### src/rtl/param_dcache.sv
// Set-associative write-back, write-allocate data cache between the MEM stage
// and a line-wide data memory with an ack handshake.
module param_dcache #(
    parameter int ADDR_W     = 16,
    parameter int DATA_W     = 16,
    parameter int LINE_WORDS = 4,
    parameter int SETS       = 4,
    parameter int WAYS       = 2
) (
    input  logic                         Clk,
    input  logic                         Reset_N,
    input  logic                         readC,
    input  logic                         writeC,
    input  logic [ADDR_W-1:0]            address,
    input  logic [DATA_W-1:0]            write_data,
    output logic [DATA_W-1:0]            cache_data,
    output logic                         hit,
    output logic                         stall,
    output logic                         readM,
    output logic                         writeM,
    output logic [ADDR_W-1:0]            mem_address,
    output logic [DATA_W*LINE_WORDS-1:0] mem_wdata,
    input  logic [DATA_W*LINE_WORDS-1:0] mem_rdata,
    input  logic                         mem_ack,
    output logic [15:0]                  hit_cnt,
    output logic [15:0]                  miss_cnt
);
    localparam int OW = $clog2(LINE_WORDS);
    localparam int IB = $clog2(SETS);
    localparam int IW = (IB > 0) ? IB : 1;
    localparam int TW = ADDR_W - OW - IB;
    localparam int LW = DATA_W * LINE_WORDS;

    typedef enum logic [1:0] {S_IDLE, S_WB, S_REFILL} state_t;

    state_t r_state, w_next;

    logic          r_valid [WAYS][SETS];
    logic          r_dirty [WAYS][SETS];
    logic [TW-1:0] r_tag   [WAYS][SETS];
    logic [LW-1:0] r_data  [WAYS][SETS];
    logic          r_victim;
    logic          r_retry;
    logic [15:0]   r_hit_cnt, r_miss_cnt;

    logic [OW-1:0] w_off;
    logic [IW-1:0] w_idx;
    logic [TW-1:0] w_tag;
    logic          w_req, w_hit, w_hit_way, w_victim, w_lru_way;
    logic [LW-1:0] w_hit_line;

    assign w_req = readC | writeC;
    assign w_off = address[OW-1:0];
    assign w_idx = IW'((address >> OW) & ADDR_W'(SETS - 1));
    assign w_tag = TW'(address >> (OW + IB));

    always_comb begin
        w_hit     = 1'b0;
        w_hit_way = 1'b0;
        for (int w = 0; w < WAYS; w++) begin
            if (r_valid[w][w_idx] && r_tag[w][w_idx] == w_tag) begin
                w_hit     = 1'b1;
                w_hit_way = 1'(w);
            end
        end
    end

    // Lowest-numbered invalid way wins over the LRU choice
    always_comb begin
        w_victim = w_lru_way;
        for (int w = WAYS - 1; w >= 0; w--) begin
            if (!r_valid[w][w_idx])
                w_victim = 1'(w);
        end
    end

    assign w_hit_line = r_data[w_hit_way][w_idx];

    generate
        if (WAYS > 1) begin : g_lru
            logic r_lru [SETS];
            always_ff @(posedge Clk) begin
                if (!Reset_N) begin
                    for (int s = 0; s < SETS; s++)
                        r_lru[s] <= 1'b0;
                end else if (r_state == S_IDLE && w_req && w_hit) begin
                    r_lru[w_idx] <= ~w_hit_way;
                end
            end
            assign w_lru_way = r_lru[w_idx];
        end else begin : g_no_lru
            assign w_lru_way = 1'b0;
        end
    endgenerate

    always_ff @(posedge Clk) begin
        if (!Reset_N)
            r_state <= S_IDLE;
        else
            r_state <= w_next;
    end

    always_comb begin
        w_next = r_state;
        unique case (r_state)
            S_IDLE: begin
                if (w_req && !w_hit)
                    w_next = (r_valid[w_victim][w_idx] && r_dirty[w_victim][w_idx])
                           ? S_WB : S_REFILL;
            end
            S_WB:     if (mem_ack) w_next = S_REFILL;
            S_REFILL: if (mem_ack) w_next = S_IDLE;
            default:  w_next = S_IDLE;
        endcase
    end

    always_comb begin
        hit         = 1'b0;
        stall       = 1'b0;
        readM       = 1'b0;
        writeM      = 1'b0;
        cache_data  = '0;
        mem_address = '0;
        mem_wdata   = '0;
        unique case (r_state)
            S_IDLE: begin
                hit   = w_req & w_hit;
                stall = w_req & ~w_hit;
                if (hit)
                    cache_data = w_hit_line[w_off*DATA_W +: DATA_W];
            end
            S_WB: begin
                writeM      = 1'b1;
                stall       = 1'b1;
                mem_address = (ADDR_W'(r_tag[r_victim][w_idx]) << (OW + IB))
                            | (ADDR_W'(w_idx) << OW);
                mem_wdata   = r_data[r_victim][w_idx];
            end
            S_REFILL: begin
                readM       = 1'b1;
                stall       = 1'b1;
                mem_address = (ADDR_W'(w_tag) << (OW + IB))
                            | (ADDR_W'(w_idx) << OW);
            end
            default: ;
        endcase
    end

    always_ff @(posedge Clk) begin
        if (!Reset_N) begin
            for (int w = 0; w < WAYS; w++)
                for (int s = 0; s < SETS; s++) begin
                    r_valid[w][s] <= 1'b0;
                    r_dirty[w][s] <= 1'b0;
                end
            r_victim   <= 1'b0;
            r_retry    <= 1'b0;
            r_hit_cnt  <= '0;
            r_miss_cnt <= '0;
        end else begin
            unique case (r_state)
                S_IDLE: begin
                    if (w_req && w_hit) begin
                        if (writeC)
                            r_dirty[w_hit_way][w_idx] <= 1'b1;
                        // The replay after a refill is not a fresh hit
                        if (!r_retry && r_hit_cnt != 16'hFFFF)
                            r_hit_cnt <= r_hit_cnt + 16'd1;
                        r_retry <= 1'b0;
                    end else if (w_req) begin
                        if (r_miss_cnt != 16'hFFFF)
                            r_miss_cnt <= r_miss_cnt + 16'd1;
                        r_victim <= w_victim;
                        r_retry  <= 1'b0;
                    end
                end
                S_REFILL: begin
                    if (mem_ack) begin
                        r_valid[r_victim][w_idx] <= 1'b1;
                        r_dirty[r_victim][w_idx] <= 1'b0;
                        r_retry                  <= 1'b1;
                    end
                end
                default: ;
            endcase
        end
    end

    always_ff @(posedge Clk) begin
        if (Reset_N) begin
            if (r_state == S_IDLE && w_req && w_hit && writeC)
                r_data[w_hit_way][w_idx][w_off*DATA_W +: DATA_W] <= write_data;
            if (r_state == S_REFILL && mem_ack) begin
                r_data[r_victim][w_idx] <= mem_rdata;
                r_tag[r_victim][w_idx]  <= w_tag;
            end
        end
    end

    assign hit_cnt  = r_hit_cnt;
    assign miss_cnt = r_miss_cnt;
endmodule

### config.mk
export PLATFORM = asap7
export DESIGN_NAME = param_dcache
export DESIGN_NICKNAME = d
export VERILOG_FILES = /design/src/rtl/param_dcache.sv
export SDC_FILE = /design/constraint.sdc
export NUM_CORES = 1
export LEC_CHECK = 0
export BUFFER_PORTS_ARGS = -buffer_cell BUFx2_ASAP7_75t_R
export CORE_MARGIN = 1
export CORE_UTILIZATION = 56
export CORNER = TC
export CTS_CLUSTER_DIAMETER = 25
export CTS_CLUSTER_SIZE = 24
export DETAILED_ROUTE_END_ITERATION = 10
export PLACE_DENSITY = 0.79
export SKIP_CTS_REPAIR_TIMING = 1
export SYNTH_ARGS = -nofsm -noshare
export SYNTH_HDL_FRONTEND = slang
export SYNTH_SLANG_ARGS = --single-unit
### constraint.sdc
# times in ps, capacitances in fF
create_clock -name Clk -period 600 [get_ports Clk]
set_input_delay 90 -clock Clk [delete_from_list [all_inputs] [get_ports Clk]]
set_output_delay 90 -clock Clk [all_outputs]
set_load 0.5 [all_outputs]
### asap7_excerpts/config.mk
# Some lines of asap7/config.mk
# A value set with ?= is a default, which the design's own settings replace.
export DONT_USE_CELLS          = *x1p*_ASAP7* *xp*_ASAP7*
export DONT_USE_CELLS          += SDF* ICG*
export PLACE_DENSITY ?= 0.60
export MIN_ROUTING_LAYER       ?= M2
export MIN_CLK_ROUTING_LAYER   ?= M4
export MAX_ROUTING_LAYER       ?= M7
### asap7_excerpts/tech.lef
# Some lines of asap7/lef/asap7_tech_1x_201209.lef
LAYER M2
  TYPE ROUTING ;
  DIRECTION HORIZONTAL ;
  WIDTH 0.018 ;
  PITCH 0.045 0.036 ;
END M2
LAYER M3
  TYPE ROUTING ;
  DIRECTION VERTICAL ;
  PITCH 0.036 ;
  WIDTH 0.018 ;
END M3
LAYER M4
  TYPE ROUTING ;
  DIRECTION HORIZONTAL ;
  PITCH 0.048 ;
  WIDTH 0.024 ;
END M4
LAYER M5
  TYPE ROUTING ;
  DIRECTION VERTICAL ;
  PITCH 0.048 ;
  WIDTH 0.024 ;
END M5
LAYER M6
  TYPE ROUTING ;
  DIRECTION HORIZONTAL ;
  PITCH 0.064 ;
  WIDTH 0.032 ;
END M6
LAYER M7
  TYPE ROUTING ;
  DIRECTION VERTICAL ;
  PITCH 0.064 ;
  WIDTH 0.032 ;
  TYPE ROUTING ;
  DIRECTION VERTICAL ;
END M7
# Some lines of asap7/lef/asap7sc7p5t_28_R_1x_220121a.lef
SITE asap7sc7p5t
  CLASS CORE ;
  SIZE 0.054 BY 0.270 ;
END asap7sc7p5t
### asap7_excerpts/setRC.tcl
# Some lines of asap7/setRC.tcl
# kohm/um and fF/um, for estimates until the routed wires are extracted.
set_layer_rc -layer M2 -resistance 4.62311E-02 -capacitance 1.84542E-01
set_layer_rc -layer M3 -resistance 3.63251E-02 -capacitance 1.53955E-01
set_layer_rc -layer M4 -resistance 2.03083E-02 -capacitance 1.89434E-01
set_layer_rc -layer M5 -resistance 1.93005E-02 -capacitance 1.71593E-01
set_layer_rc -layer M6 -resistance 1.18619E-02 -capacitance 1.76146E-01
set_layer_rc -layer M7 -resistance 1.25311E-02 -capacitance 1.47030E-01
set_wire_rc -signal -resistance 3.23151E-02 -capacitance 1.73323E-01
set_wire_rc -clock -resistance 5.13971E-02 -capacitance 1.44549E-01
### asap7_excerpts/cells.lib
/* Parts of the Liberty data used for synthesis and timing (excerpt, values as in the source). It
   holds, for a selection of cell families, the type with the most instances after synthesis (run
   1). It also covers part of the worst setup path after layout (run 1). Some of that path's arcs
   have their delay table, with only the index points near the path's slews and loads. Of an arc's
   conditions, only those that set its delay on the path are kept. Further tables are examples, with
   their first few index points only. All files have the units and conditions of the first. Other
   cells, attributes and tables are omitted. */
/* asap7/lib/NLDM/asap7sc7p5t_AO_RVT_TT_nldm_211120.lib.gz */
library (asap7sc7p5t_AO_RVT_TT_nldm_211120) {
  delay_model : table_lookup;
  capacitive_load_unit (1,ff);
  leakage_power_unit : "1pW";
  time_unit : "1ps";
  voltage_unit : "1V";
  nom_temperature : 25;
  nom_voltage : 0.7;
  operating_conditions (PVT_0P7V_25C) {
    process : 1;
    temperature : 25;
    voltage : 0.7;
  }
  lu_table_template (delay_template_7x7_x1) {
    variable_1 : input_net_transition;
    variable_2 : total_output_net_capacitance;
  }
  cell (AO21x1_ASAP7_75t_R) {
    area : 0.08748;
    leakage_power () {
      value : 121.333;
    }
    pin (Y) {
      direction : output;
      function : "(A1 * A2) + (B)";
    }
    pin (A1) {
      direction : input;
      capacitance : 0.556025;
    }
    pin (A2) {
      direction : input;
      capacitance : 0.57002;
    }
    pin (B) {
      direction : input;
      capacitance : 0.570737;
    }
  }
  cell (AO22x1_ASAP7_75t_R) {
    area : 0.13122;
    pin (Y) {
      direction : output;
      function : "(A1 * A2) + (B1 * B2)";
      timing () {
        related_pin : "B2";
        timing_sense : positive_unate;
        timing_type : combinational;
        when : "(!A1 * A2 * B1)";
        cell_fall (delay_template_7x7_x1) {
          index_1 ("10, 20");
          index_2 ("0.72, 1.44, 2.88");
          values ( \
            "25.3277, 28.6138, 34.2984", \
            "28.4966, 31.7846, 37.349" \
          );
        }
      }
    }
    pin (A1) {
      direction : input;
      capacitance : 0.373286;
    }
    pin (A2) {
      direction : input;
      capacitance : 0.408576;
    }
    pin (B1) {
      direction : input;
      capacitance : 0.396932;
    }
    pin (B2) {
      direction : input;
      capacitance : 0.423442;
    }
  }
}
/* asap7/lib/NLDM/asap7sc7p5t_INVBUF_RVT_TT_nldm_220122.lib.gz */
library (asap7sc7p5t_INVBUF_RVT_TT_nldm_211120) {
  lu_table_template (delay_template_7x7_x1) {
    variable_1 : input_net_transition;
    variable_2 : total_output_net_capacitance;
  }
  cell (BUFx6f_ASAP7_75t_R) {
    area : 0.1458;
    pin (Y) {
      direction : output;
      function : "A";
      timing () {
        related_pin : "A";
        timing_sense : positive_unate;
        timing_type : combinational;
        cell_fall (delay_template_7x7_x1) {
          index_1 ("20, 40");
          index_2 ("2.88, 5.76, 11.52, 23.04");
          values ( \
            "21.2604, 23.4789, 27.2467, 33.9522", \
            "27.2737, 29.6023, 33.501, 40.2615" \
          );
        }
      }
    }
    pin (A) {
      direction : input;
      capacitance : 1.20287;
    }
  }
  cell (INVx1_ASAP7_75t_R) {
    area : 0.04374;
    leakage_power () {
      value : 51.1588;
    }
    pin (Y) {
      direction : output;
      function : "!A";
    }
    pin (A) {
      direction : input;
      capacitance : 0.619928;
    }
  }
}
/* asap7/lib/NLDM/asap7sc7p5t_OA_RVT_TT_nldm_211120.lib.gz */
library (asap7sc7p5t_OA_RVT_TT_nldm_211120) {
  lu_table_template (delay_template_7x7_x1) {
    variable_1 : input_net_transition;
    variable_2 : total_output_net_capacitance;
  }
  cell (OA211x2_ASAP7_75t_R) {
    area : 0.11664;
    pin (Y) {
      direction : output;
      function : "(A1 * B * C) + (A2 * B * C)";
      timing () {
        related_pin : "C";
        timing_sense : positive_unate;
        timing_type : combinational;
        when : "(A1 * A2 * B)";
        cell_fall (delay_template_7x7_x1) {
          index_1 ("10, 20");
          index_2 ("1.44, 2.88, 5.76");
          values ( \
            "38.6479, 42.7264, 49.1665", \
            "42.104, 46.1781, 52.5883" \
          );
        }
      }
    }
    pin (A1) {
      direction : input;
      capacitance : 0.488092;
    }
    pin (A2) {
      direction : input;
      capacitance : 0.516908;
    }
    pin (B) {
      direction : input;
      capacitance : 0.393812;
    }
    pin (C) {
      direction : input;
      capacitance : 0.404454;
    }
  }
  cell (OA21x2_ASAP7_75t_R) {
    area : 0.10206;
    leakage_power () {
      value : 177.822;
    }
    pin (Y) {
      direction : output;
      function : "(A1 * B) + (A2 * B)";
    }
    pin (A1) {
      direction : input;
      capacitance : 0.554684;
    }
    pin (A2) {
      direction : input;
      capacitance : 0.584891;
    }
    pin (B) {
      direction : input;
      capacitance : 0.572654;
    }
  }
}
/* asap7/lib/NLDM/asap7sc7p5t_SEQ_RVT_TT_nldm_220123.lib */
library (asap7sc7p5t_SEQ_RVT_TT_nldm_220123) {
  lu_table_template (delay_template_7x7) {
    variable_1 : input_net_transition;
    variable_2 : total_output_net_capacitance;
  }
  power_lut_template (passive_power_template_7x1) {
    variable_1 : input_transition_time;
  }
  cell (DFFHQNx1_ASAP7_75t_R) {
    area : 0.2916;
    leakage_power () {
      value : 229.737;
    }
    pin (QN) {
      direction : output;
      function : "IQN";
      timing () {
        related_pin : "CLK";
        timing_sense : non_unate;
        timing_type : rising_edge;
        cell_rise (delay_template_7x7) {
          index_1 ("5, 10, 20");
          index_2 ("0.72, 1.44, 2.88");
          values ( \
            "46.8856, 51.7585, 59.6949", \
            "48.6113, 53.4897, 61.4278", \
            "51.8696, 56.7494, 64.6866" \
          );
        }
      }
    }
    pin (CLK) {
      direction : input;
      capacitance : 0.474736;
      internal_power () {
        when : "(!D * !QN)";
        fall_power (passive_power_template_7x1) {
          index_1 ("5, 10, 20");
          values ( \
            "0.573837, 0.570405, 0.564506" \
          );
        }
      }
    }
    pin (D) {
      direction : input;
      capacitance : 0.558822;
    }
    ff (IQN,IQNN) {
      clocked_on : "CLK";
      next_state : "!D";
    }
  }
}
/* asap7/lib/NLDM/asap7sc7p5t_SIMPLE_RVT_TT_nldm_211120.lib.gz */
library (asap7sc7p5t_SIMPLE_RVT_TT_nldm_211120) {
  lu_table_template (delay_template_7x7_x1) {
    variable_1 : input_net_transition;
    variable_2 : total_output_net_capacitance;
  }
  cell (NAND2x1_ASAP7_75t_R) {
    area : 0.08748;
    leakage_power () {
      value : 91.2355;
    }
    pin (Y) {
      direction : output;
      function : "(!A) + (!B)";
      timing () {
        related_pin : "A";
        timing_sense : negative_unate;
        timing_type : combinational;
        cell_fall (delay_template_7x7_x1) {
          index_1 ("10, 20, 40, 80");
          index_2 ("0.72, 1.44, 2.88");
          values ( \
            "8.81233, 10.9406, 15.108", \
            "10.6367, 13.1409, 17.5877", \
            "13.2224, 16.3091, 21.5071", \
            "16.2852, 20.5129, 27.1652" \
          );
        }
      }
    }
    pin (A) {
      direction : input;
      capacitance : 0.990183;
    }
    pin (B) {
      direction : input;
      capacitance : 0.990331;
    }
  }
  cell (OR3x1_ASAP7_75t_R) {
    area : 0.08748;
    pin (Y) {
      direction : output;
      function : "(A) + (B) + (C)";
      timing () {
        related_pin : "C";
        timing_sense : positive_unate;
        timing_type : combinational;
        cell_fall (delay_template_7x7_x1) {
          index_1 ("5, 10, 20");
          index_2 ("0.72, 1.44, 2.88, 5.76");
          values ( \
            "27.9606, 31.5357, 37.4773, 47.77", \
            "29.074, 32.6708, 38.621, 48.8835", \
            "31.1625, 34.7543, 40.6799, 50.9759" \
          );
        }
      }
    }
    pin (A) {
      direction : input;
      capacitance : 0.591509;
    }
    pin (B) {
      direction : input;
      capacitance : 0.553062;
    }
    pin (C) {
      direction : input;
      capacitance : 0.553348;
    }
  }
}
### Word-level counts from Yosys, hierarchy flattened

Memory sizes are Yosys's and may differ from the RTL's. A register that Yosys moved wholly into a read port is not among the register bits.
Index checks and enable logic that the tools add are counted.

* add/subtract/negate cells: 3
* order comparisons: 2
* eq/ne operators: 10
* shift operators: 3
* muxes and demuxes: 96
* bitwise operators: 9
* reductions and logical operators: 26

Operators by type and width (count)
* $mux 256: 4
* $mux 64: 7
* $bmux 64 s2: 2
* $demux 64 s2: 2
* $reduce_or 256->1: 1
* $mux 12: 7
* $bmux 12 s2: 3
* $shift 16x34->64 const A: 1
* $shiftx 16x34->64: 1
* $shiftx 64x7->16: 1
* $mux 48: 1
* $mux 1: 45
* $neg 6->34: 1
* $add 16x1->16 const B: 2
* $mux 16: 2
* $mux 4: 8
* $ne 16x16->1 const B: 2
* $or 16x4->16: 2
* $pmux 16 s2: 1
* $demux 12 s2: 1
* $eq 12x12->1: 2
* $reduce_and 3->1: 4
* $reduce_or 4->1: 3
* $logic_and 1x1->1: 11
* 21 further kinds: 35

* bits in registers: 36
* bits in writable memories: 628
* word-level logic and storage cells: 159
* memories kept: 5

Memories
* r_data: depth 2, bits a word 256, rd ports 2, clocked after Yosys merged registers in 1, wr ports 1, line 41 `logic [LW-1:0] r_data [WAYS][SETS];`
* r_tag: depth 2, bits a word 48, rd ports 3, clocked after Yosys merged registers in 1, wr ports 1, line 40 `logic [TW-1:0] r_tag [WAYS][SETS];`
* r_dirty: depth 2, bits a word 4, rd ports 1, clocked after Yosys merged registers in 0, wr ports 2, line 39 `logic r_dirty [WAYS][SETS];`
* r_valid: depth 2, bits a word 4, rd ports 3, clocked after Yosys merged registers in 0, wr ports 2, line 38 `logic r_valid [WAYS][SETS];`
* g_lru.r_lru: depth 4, bits a word 1, rd ports 1, clocked after Yosys merged registers in 0, wr ports 4, line 81 `logic r_lru [SETS];`

### Logic depth before layout (Yosys ltp)

Gate-level depths: netlist (run 1).

* word-level depth: 16
* mapped depth: 16

### Worst setup path before layout (run 1)

OpenSTA, ideal clock, no wires.

* path type: input -> output
* start: input port address[3]
* end: output port cache_data[14]
* arrival time: 513.0 ps
* data required time: 510.0 ps
* path slack: -3.0 ps
* stages on the path: 15
* cell sequence: BUFx6f -> BUFx12f -> NAND2x1 -> OA211x2 -> OR3x1 -> AO22x1 -> OR5x1 -> BUFx3 -> BUFx4f -> BUFx3 -> OR3x1 -> OA211x2 -> OR5x1 -> AND3x1 -> OA21x2

* cells in the longest elaborated chain, start to end: 14
* elaborated cells on any way between the ends: 28
* those cells by class: eq/ne: 2; shift: 1; mux: 20; bitwise: 2; reduce/logical: 2; memory: 1

RTL lines
* start, declared: line 14 `input logic [ADDR_W-1:0] address,`
* $not 2->3 (implied by the code) (*): line 61, 77
* $bmux 12 s2: line 61 `if (r_valid[w][w_idx] && r_tag[w][w_idx] == w_tag) begin`
* $mux 12 (implied by the code) (2 in a row): line 61
* $eq 12x12->1: line 61
* $logic_and 1x1->1: line 61
* $mux 1: line 61
* $mem_v2 2x256
* $bmux 64 s2: line 77 `assign w_hit_line = r_data[w_hit_way][w_idx];`
* $mux 64 (implied by the code) (2 in a row): line 77
* $shiftx 64x7->16: line 130 `cache_data = w_hit_line[w_off*DATA_W +: DATA_W];`
* $mux 16 (*): line 129 `if (hit)`
* $mux 16 (*): line 125 `unique case (r_state)`
* end, declared: line 16 `output logic [DATA_W-1:0] cache_data,`

Every way passes the cells marked *; elsewhere a longest branch is shown, timed or not. The select of a mux whose other input is x is not followed.

### Use of the excerpt's cells after synthesis (run 1)

Instances and area
* DFFHQNx1: count 665, total area 193.914 um^2
* AO21x1: count 564, total area 49.339 um^2
* INVx1: count 522, total area 22.832 um^2
* OA21x2: count 519, total area 52.969 um^2
* OA211x2: count 503, total area 58.670 um^2
* NAND2x1: count 453, total area 39.628 um^2
* OR3x1: count 253, total area 22.132 um^2
* AO22x1: count 7, total area 0.919 um^2
* BUFx6f: count 6, total area 0.875 um^2
* other types (35): count 1383, total area 137.927 um^2
* total: count 4875, total area 579.205 um^2

### Cell delays on the worst setup path of the routed design (run 1)

Extracted parasitics: loads include the wires, and delays are computed at the effective capacitance, not at the whole load.

* path type: register -> output
* launch clock arrival: 108.9 ps

Arcs
* DFFHQNx1: arc CLK to QN, edge in and out rise to rise, wire delay to the input 0.0 ps, slew at the input 19.4 ps, fanout 2, load capacitance 2.14 fF, cell delay 60.3 ps, output arrival 169.2 ps
* NAND2x1: arc A to Y, edge in and out rise to fall, wire delay to the input 0.2 ps, slew at the input 31.2 ps, fanout 1, load capacitance 0.52 fF, cell delay 11.3 ps, output arrival 180.7 ps
* OA211x2: arc B to Y, edge in and out fall to fall, wire delay to the input 0.0 ps, slew at the input 18.3 ps, fanout 2, load capacitance 1.28 fF, cell delay 39.1 ps, output arrival 219.9 ps
* OR3x1: arc C to Y, edge in and out fall to fall, wire delay to the input 0.1 ps, slew at the input 14.7 ps, fanout 2, load capacitance 1.54 fF, cell delay 34.0 ps, output arrival 254.0 ps
* AO22x1: arc B2 to Y, edge in and out fall to fall, wire delay to the input 0.2 ps, slew at the input 17.7 ps, fanout 1, load capacitance 0.80 fF, cell delay 28.1 ps, output arrival 282.3 ps
* OR5x1: arc D to Y, edge in and out fall to fall, wire delay to the input 0.1 ps, slew at the input 11.7 ps, fanout 2, load capacitance 2.69 fF, cell delay 56.8 ps, output arrival 339.2 ps
* BUFx4f: arc A to Y, edge in and out fall to fall, wire delay to the input 0.4 ps, slew at the input 31.1 ps, fanout 7, load capacitance 10.26 fF, cell delay 31.0 ps, output arrival 370.5 ps
* BUFx6f: arc A to Y, edge in and out fall to fall, wire delay to the input 4.9 ps, slew at the input 29.5 ps, fanout 10, load capacitance 9.85 fF, cell delay 28.5 ps, output arrival 404.0 ps
* OR3x1: arc C to Y, edge in and out fall to fall, wire delay to the input 1.8 ps, slew at the input 18.4 ps, fanout 1, load capacitance 0.46 fF, cell delay 29.5 ps, output arrival 435.3 ps
* OA211x2: arc C to Y, edge in and out fall to fall, wire delay to the input 0.0 ps, slew at the input 10.0 ps, fanout 1, load capacitance 0.52 fF, cell delay 36.1 ps, output arrival 471.3 ps
* OR5x1: arc C to Y, edge in and out fall to fall, wire delay to the input 0.0 ps, slew at the input 12.5 ps, fanout 1, load capacitance 2.78 fF, cell delay 55.7 ps, output arrival 527.1 ps
* AND3x1: arc B to Y, edge in and out fall to fall, wire delay to the input 0.6 ps, slew at the input 32.0 ps, fanout 1, load capacitance 4.16 fF, cell delay 33.8 ps, output arrival 561.5 ps
* OA21x2: arc A2 to Y, edge in and out fall to fall, wire delay to the input 2.1 ps, slew at the input 35.1 ps, fanout 1, load capacitance 1.38 fF, cell delay 32.6 ps, output arrival 596.1 ps
* BUFx2: arc A to Y, edge in and out fall to fall, wire delay to the input 0.3 ps, slew at the input 11.6 ps, fanout 1, load capacitance 0.67 fF, cell delay 19.1 ps, output arrival 615.5 ps

* arrival time: 615.6 ps
* data required time: 510.0 ps
* path slack: -105.6 ps

==> results_dict.tcl, run 1 <==
set metrics [dict create \
    status "finished, violations left" \
    failed_checks "negative setup slack" \
    yosysWarnings 1 \
    drv_cap 0 \
    crit_path_max_fanout 10 \
    cts_tree "built" \
    cp-start-kind "flip-flop" \
    path_clk_slew_ps 20 \
    dp_hpwl_um 11800 \
    wl_per_cell_um 3.22 \
    dp_cells 5273 \
    path_cells "NAND2x1 -> OA211x2 -> OR3x1 -> AO22x1 -> OR5x1 -> BUFx4f -> BUFx6f -> OR3x1 -> OA211x2 -> OR5x1 -> AND3x1 -> OA21x2 -> BUFx2" \
    vias_per_cell 9.10 \
    gr-total-overflow 0 \
    dieArea_mm2 0.00117 \
    period_minus_slack_ps 706 \
    die_h_um 34.2 \
    setup_viol 23 \
    place_congestion 0.631 \
    critical_path_depth 13 \
    first_pass_iters 4 \
    synth_common_cells "DFFHQNx1, AO21x1, INVx1" \
    grt_pass1_wl_um 24500 \
    initial_core_util_pct 56.6 \
    setup_tns_ps -1582 \
    setup_slack_ps -106 \
    clock_latency_ps 113 \
    synth_seq_cells 665 \
    numCtsBuffers 31 \
    synthTopCellsByArea "DFFHQNx1, OA211x2, OA21x2" \
    synth_seq_area_share_pct 33.5 \
    clkSinkCount 665 \
    criticalPathCategory "flip-flop to output port" \
    post-route-period-util_pct 118 \
    synth.top_cell.area_share_pct 33.5 \
    synth_cells 4875 \
    p_leak_nw 596 \
    whs_path_depth 3 \
    finalNonFillerCells 5326 \
    cts_max_level 1 \
    ir_worst_vdd_uv 4160 \
    cts_buffer_depth 3 \
    portBuffers 230 \
    grt_max_degree 109 \
    finalClockSkew_ps 14.6 \
    ys_async_sr_fraction_pct 0 \
    slowest_stage "DFFHQNx1" \
    cp-end-kind "output port" \
    rsz0062_at_grt "true" \
    p_total_mw 3.88 \
    synth_area_um2 579 \
    report.final.slew_viol_count 0 \
    max_stage_delay_ps 60 \
    vias 48400 \
    required_ps 510 \
    grt_usage_pct 16.9 \
    die_width_um 34.2 \
    syn2layout_area_growth_pct 6.66 \
    path_buf_inv 3 \
    avgSynthCellArea_um2 0.119 \
    fillerInstances 5382 \
    ys_types 44 \
    worst_pin_slew_ps 271 \
    worst_hold_slack_ps 7.93 \
    synth_area_leader_cell "DFFHQNx1" \
    design.core.area_mm2 0.00102 \
    pwr_density_cell_mw_per_mm2 6270 \
    hp-class "input pin to flip-flop" \
    synth_most_common_cell "DFFHQNx1" \
    root_buffer "BUFx8" \
    synth_flop_cell "DFFHQNx1" \
    remaining_drc_errors 0 \
    max_freq_mhz 1420 \
    max_slew_margin_pct 15.2 \
    nets 5118 \
    grt_pass1_vias 41200 \
    drive_above_1_share_pct 35.6 \
    reg2regPathDepth 16 \
    wirelength_um 17200 \
    drt_iter0_drc 1409 \
    ant_nets 0 \
    diodes 0 \
    cp.arrival_ps 616 \
    ios 233 \
    crit_family "simple AND/OR/NAND/NOR gates" \
    hold_viol 0 \
    placementRows 118 \
]
layout by cell type (no fill, tap or decap), types with 8 or more instances in the layout:
| cell type | instances |
|---|---|
| BUFx10 | 12 |
| OA21x2 | 519 |
| AO211x2 | 11 |
| OR5x1 | 71 |
| OR3x1 | 253 |
| BUFx2 | 237 |
| BUFx3 | 214 |
| AO21x1 | 564 |
| BUFx16f | 28 |
| BUFx6f | 113 |
| AOI21x1 | 80 |
| INVx1 | 522 |
| AND3x1 | 289 |
| OA211x2 | 503 |
| DFFHQNx1 | 664 |
| OR4x1 | 8 |
| XNOR2x2 | 22 |
| AOI211x1 | 61 |
| NAND3x1 | 9 |
| NAND2x2 | 23 |
| NOR2x1 | 97 |
| OR2x2 | 9 |
| NAND2x1 | 453 |
| AND2x2 | 73 |
| OAI21x1 | 122 |
| AO32x1 | 11 |
per-stage QoR:
stage	utilization, %	setup WS, ps	instance area, um^2
floorplan	-	0.513	579
global placement	59.1	-83.6	605
detailed placement	59.1	-86.7	605
CTS	60.2	-102	616
global route	60.3	-116	618
finish	60.3	-106	618
worst paths after layout:
check | end | startpoint | slack (ps)
max reg2reg | r_data[0][124] | r_tag[1][0] | 49
min | r_state[0] | mem_ack | 8
min reg2reg | r_valid[1][2] | r_valid[1][2] | 54
max | cache_data[3] | r_tag[1][16] | -106
layer usage:
| metal | routed length [um] | GRT usage (%) | up-vias |
|---|---|---|---|
| M1 | - | - | 17300 |
| M6 | 1 | 0 | 0 |
| M5 | 657 | 3.89 | 4 |
| M4 | 3080 | 5.67 | 518 |
| M2 | 5210 | 38.6 | 25900 |
| M7 | 0 | 0 | - |
| M3 | 8210 | 34.1 | 4804 |
tightest hold or removal path, delay by kind of cell:
family,cells,cell delay (ps)
AOI/OAI and AO/OA,1,9
buffers and inverters,1,17
and+or+nand+nor,1,18
cell families (layout without fill, tap and decap cells):
| family | count (synthesis) | count (layout) | synth area share [%] |
|---|---|---|---|
| buffers and inverters | 986 | 1140 | 10.3 |
| XOR/XNOR | 25 | 25 | 0.692 |
| flip-flops | 665 | 665 | 33.5 |
| other | 1 | 2 | 0.00755 |
| AO/OA/AOI/OAI | 1894 | 1894 | 35.0 |
| AND/OR/NAND/NOR | 1304 | 1304 | 20.5 |
report_power, final:
part | switching, mW | internal (mW) | total [mW]
logic | 0.488 | 0.672 | 1.16
clock network | 0.448 | 0.363 | 0.811
registers | 0.218 | 1.69 | 1.90
total | 1.15 | 2.72 | 3.88
state kept, by name (all words and copies together), names as in the netlist, named ones only:
name	flops
miss_cnt	16
r_valid	8
hit_cnt	16
r_victim	1
r_data	512
r_retry	1
r_state	2
g_lru.r_lru	4
r_dirty	8
r_tag	96
layout make-up:
cell class | instances | area [um^2] | area share [%]
multi-input cells | 3223 | 325 | 52.7
clock buffers | 44 | 10.5 | 1.69
flip-flops and latches | 665 | 194 | 31.4
well taps | 296 | 8.63 | 1.40
inverters | 524 | 23.2 | 3.76
clock inverters | 2 | 0.262 | 0.0425
repair buffers | 570 | 55.7 | 9.02
tie cells | 2 | 0.0875 | 0.0142
(Power assumes the default switching activity.)
==> run 2: changes to the inputs <==
--- a/config.mk
+++ b/config.mk
@@ -7,12 +7,11 @@
 export LEC_CHECK = 0
 export BUFFER_PORTS_ARGS = -buffer_cell BUFx2_ASAP7_75t_R
 export CORE_MARGIN = 1
-export CORE_UTILIZATION = 56
+export CORE_UTILIZATION = 35
 export CORNER = TC
 export CTS_CLUSTER_DIAMETER = 25
 export CTS_CLUSTER_SIZE = 24
 export DETAILED_ROUTE_END_ITERATION = 10
-export PLACE_DENSITY = 0.79
 export SKIP_CTS_REPAIR_TIMING = 1
 export SYNTH_ARGS = -nofsm -noshare
 export SYNTH_HDL_FRONTEND = slang
==> run 2 against run 1 <==
Effect of this change: the flow still finishes with violations (negative setup slack); largest cell class unchanged; sequential share of layout area down 0.37 points; clock-buffer cell count down 2; cell count up 2.2%; total power up 0.53%; non-clock buffer count up 41; clock skew down 1.7 ps; critical path depth up 1.
==> results_dict.tcl, run 2 (same netlist as run 1, synthesis figures left out) <==
set metrics [dict create \
    status "finished, violations left" \
    failed_checks "negative setup slack" \
    die_width_um 42.7 \
    p_leak_nw 608 \
    drv_cap 0 \
    top_regs "r_data: 512 flops, r_tag: 96 flops" \
    holdPathEnd "r_state[0]" \
    largest_reg_flops 512 \
    cp-end-kind "output port" \
    wirelength_um 19300 \
    drive_above_1_share_pct 36.2 \
    cts_tree "built" \
    cts_max_level 1 \
    wl_per_cell_um 3.55 \
    vias 49100 \
    grt_pass1_wl_um 26900 \
    required_ps 510 \
    worst_hold_slack_ps 11.7 \
    setup_slack_ps -115 \
    setup_tns_ps -1678 \
    pwr_density_cell_mw_per_mm2 6230 \
    clkSinkCount 665 \
    finalClockSkew_ps 12.9 \
    period_minus_slack_ps 715 \
    nets 5159 \
    grt_usage_pct 12.2 \
    hp-class "input pin to flip-flop" \
    regMostFlops "r_data" \
    r2r-start "r_tag[0][9]" \
    diodes 0 \
    initial_core_util_pct 35.2 \
    max_freq_mhz 1400 \
    hold_viol 0 \
    p_total_mw 3.90 \
    reg2regPathDepth 12 \
    post-route-period-util_pct 119 \
    clock_latency_ps 113 \
    place_congestion 0.601 \
    crit_path_max_fanout 40 \
    worst_pin_slew_ps 293 \
    regToRegSetupSlack_ps 70 \
    drt_iter0_drc 1299 \
    cp.arrival_ps 625 \
    cp-start-kind "flip-flop" \
    placementRows 150 \
    remaining_drc_errors 0 \
    power.internal_mw 2.73 \
    clock_power_share_pct 20.9 \
    grt_pass1_vias 40900 \
    max_slew_margin_pct 8.59 \
    numCtsBuffers 31 \
    root_buffer "BUFx8" \
    grt_max_degree 103 \
    dp_hpwl_um 13200 \
    utilization_pct 38.0 \
    syn2layout_area_growth_pct 7.92 \
    pwr-share-comb_pct 30.2 \
    ios 233 \
    criticalPathCategory "flip-flop to output port" \
    layout_commonest_cell "DFFHQNx1" \
    first_pass_iters 4 \
    setup_viol 16 \
    report.final.slew_viol_count 0 \
    min_from "mem_ack" \
    swShare_pct 30.0 \
    design.core.area_mm2 0.00164 \
    ant_nets 0 \
    dieArea_mm2 0.00182 \
    cts_buffer_depth 3 \
    sequentialPowerShare_pct 48.8 \
    final_cell_mix "DFFHQNx1, AO21x1, INVx1" \
    path_clk_slew_ps 20 \
    vias_per_cell 9.02 \
    ir_worst_vdd_uv 3120 \
    p_switching_mw 1.17 \
    whs_path_depth 3 \
    portBuffers 230 \
    rsz0062_at_grt "true" \
    die_h_um 42.7 \
    r2r_end "r_data[0][95]" \
    gr-total-overflow 0 \
]
==> run 2: per-layer routing <==
layer | GRT usage [%] | share of wire [%] | vias to the layer above | wire [um]
M7 | 0 | 0 | - | 0
M4 | 3.92 | 15 | 338 | 2810
M3 | 24.3 | 47 | 4049 | 9080
M5 | 1.65 | 2.2 | 10 | 422
M1 | - | - | 17300 | -
M2 | 29.3 | 36 | 27400 | 6990
M6 | 0.191 | 0.17 | 0 | 33
==> run 2: worst max path at each step <==
| stage | startpoint | end | slack, ps | depth (start not counted) |
|---|---|---|---|---|
| 6_report | r_tag[1][16] | cache_data[12] | -115 | 14 |
| 5_1_grt | r_tag[1][13] | cache_data[4] | -125 | 14 |
| 4_1_cts | r_tag[1][20] | cache_data[6] | -115 | 14 |
| 3_5_place_dp | address[3] | cache_data[6] | -81 | 16 |
| 3_3_place_gp | address[3] | cache_data[6] | -78 | 16 |
| 2_1_floorplan | address[3] | cache_data[14] | 0.5 | 15 |
==> run 2: critical path, cell delays in order (launching register included) <==
cell and delay, ps:
DFFHQNx1 60, NAND2x1 12, OA211x2 38, OR3x1 34, BUFx3 22, AOI22x1 13, AND4x2 44, NAND2x1 21
BUFx10 36, BUFx6f 40, OA211x2 34, OR5x1 46, AND3x1 30, OA21x2 33, BUFx2 20
==> run 2: power by group through the flow <==
stage	Sequential, mW	Combinational, mW	Clock [mW]
3_5_place_dp	1.95	1.15	0
3_3_place_gp	1.96	1.14	0
2_1_floorplan	1.92	1.00	0
4_1_cts	1.91	1.15	0.818
5_1_grt	1.92	1.23	0.853
6_report	1.90	1.18	0.816
==> run 2: cell type report <==
class | count | area, um^2
clock buffer | 42 | 10.3
clock inverter | 2 | 0.248
fill | 7885 | 1020
inverter | 524 | 23.0
multi-input combinational | 3223 | 326
sequential | 665 | 194
tap | 376 | 11.0
tie | 2 | 0.0875
timing repair buffer | 611 | 61.0
==> run 2: per-stage QoR <==
stage               instances  setup WS, ps  instance area (um^2)
finish                   5445          -115                   625
global placement         5381         -77.9                   611
floorplan                4876         0.513                   579
CTS                      5425          -115                   621
detailed placement       5381         -80.7                   611
global route             5445          -125                   625
==> run 3: changes to the inputs <==
--- a/config.mk
+++ b/config.mk
@@ -12,6 +12,7 @@
 export CTS_CLUSTER_DIAMETER = 25
 export CTS_CLUSTER_SIZE = 24
 export DETAILED_ROUTE_END_ITERATION = 10
+export PLACE_DENSITY_LB_ADDON = 0.12
 export SKIP_CTS_REPAIR_TIMING = 1
 export SYNTH_ARGS = -nofsm -noshare
 export SYNTH_HDL_FRONTEND = slang
==> run 3 against run 2 <==
Effect of this change: the run still ends with negative setup slack unresolved; register-to-register slack lost 13 ps; non-clock buffer count grew 29; wire length grew 8.5%; sequential cell count is the same; final area grew 0.42%; utilization grew 0.16 points; clock-buffer cell count grew 1; sequential share of layout area shrank 0.13 points; maximum frequency grew 0.59%; cell count grew 0.53%.
==> results_dict.tcl, run 3 (same netlist as run 1, synthesis figures left out) <==
set metrics [dict create \
    status "finished, violations left" \
    failed_checks "negative setup slack" \
    cts_tree "built" \
    pwr_density_cell_mw_per_mm2 6220 \
    fillerInstances 8428 \
    grt_pass1_wl_um 28500 \
    diodes 0 \
    regMostFlops "r_data" \
    report.final.slew_viol_count 0 \
    whs_path_depth 2 \
    place_area_um2 612 \
    path_clk_slew_ps 20 \
    max_slew_margin_pct 1.98 \
    cts_max_level 1 \
    cp.arrival_ps 620 \
    cts_buffer_depth 3 \
    design.core.area_mm2 0.00164 \
    place_congestion 0.596 \
    setup_slack_ps -110 \
    layout_commonest_cell "DFFHQNx1" \
    utilization_pct 38.2 \
    grt_max_degree 111 \
    final_cell_mix "DFFHQNx1, AO21x1, INVx1" \
    post-route-period-util_pct 118 \
    p_leak_nw 616 \
    die_h_um 42.7 \
    drt_iter0_drc 1254 \
    cp-end-kind "output port" \
    required_ps 510 \
    grt_pass1_vias 40600 \
    clkSinkCount 665 \
    place_ws_ps -95.6 \
    criticalPathCategory "flip-flop to output port" \
    top_regs "r_data: 512 flops, r_tag: 96 flops" \
    hp-class "input pin to flip-flop" \
    remaining_drc_errors 0 \
    nets 5188 \
    numCtsBuffers 31 \
    wirelength_um 21000 \
    vias 49500 \
    rsz0062_at_grt "true" \
    hold_viol 0 \
    period_minus_slack_ps 710 \
    reg2regPathDepth 11 \
    drive_above_1_share_pct 36.6 \
    max_freq_mhz 1410 \
    ant_nets 0 \
    root_buffer "BUFx8" \
    ir_worst_vdd_uv 3710 \
    finalClockSkew_ps 13.6 \
    worst_pin_slew_ps 314 \
    portBuffers 230 \
    dp_hpwl_um 14200 \
    final_area_um2 628 \
    setup_viol 16 \
    regArea_um2 194 \
    ios 233 \
    crit_path_max_fanout 26 \
    first_pass_iters 4 \
    largest_reg_flops 512 \
    vias_per_cell 9.05 \
    clock_latency_ps 111 \
    placementRows 150 \
    wl_per_cell_um 3.83 \
    syn2layout_area_growth_pct 8.38 \
    initial_core_util_pct 35.2 \
    drv_cap 0 \
    dieArea_mm2 0.00182 \
    grt_usage_pct 13.2 \
    gr-total-overflow 0 \
    multiInputGateArea_um2 326 \
    cp-start-kind "flip-flop" \
    die_width_um 42.7 \
]
==> run 3: cell types whose count changed in the layout (fill, tap and decap cells not counted), sizes merged <==
| cell | before | now |
|---|---|---|
| INV | 526 | 525 |
| BUF | 653 | 683 |
==> run 3: layout make-up <==
cell class / instances / area share, %
clock inverters: 1 / 0.0186
flip-flops and latches: 665 / 30.9
tie cells: 2 / 0.0139
inverters: 524 / 3.66
clock buffers: 43 / 1.65
repair buffers: 640 / 10.2
well taps: 376 / 1.75
multi-input cells: 3223 / 51.9
==> run 3: path summary, 6_finish.rpt <==
path                      start  slack [ps]            end
hold / removal          Reset_N          12     r_state[1]
hold reg to reg   r_valid[0][1]          55  r_valid[0][1]
setup reg to reg    r_tag[0][9]          57  r_data[0][39]
setup / recovery   r_tag[1][16]        -110  cache_data[4]
==> run 3: worst max-delay path: stages (launching register included) <==
cell      delay [ps]
DFFHQNx1          59
NAND2x1           11
OA211x2           40
OR3x1             34
BUFx3             22
AOI22x1           13
AND4x1            43
NAND2x1           21
BUFx6f            26
BUFx12f           24
OA211x2           45
OR5x1             62
AND3x2            31
OA21x2            30
BUFx3             20
==> run 3: power breakdown <==
group,internal (mW),switching (mW)
Combinational,0.677,0.503
Sequential,1.69,0.217
Clock,0.360,0.460
==> run 3: routing by layer <==
metal	wire length [um]	track usage, %	vias to the layer above
M7	0	0	-
M6	0	0	0
M5	332	1.31	2
M4	2230	4.16	269
M3	10000	26.7	3248
M2	8420	31.8	28600
M1	-	-	17400
==> run 3: per-stage QoR <==
| step | std cells | TNS (ps) | hold slack (ps) | power, mW |
|---|---|---|---|---|
| finish | 5474 | -1618 | 12.4 | 3.90 |
| floorplan | 4876 | 0 | 52.3 | 2.93 |
| global placement | 5399 | -17696 | 55.1 | 3.11 |
| CTS | 5443 | -1847 | -1.59 | 3.89 |
| detailed placement | 5399 | -17138 | 54.3 | 3.11 |
| global route | 5474 | -1861 | 2.51 | 4.01 |
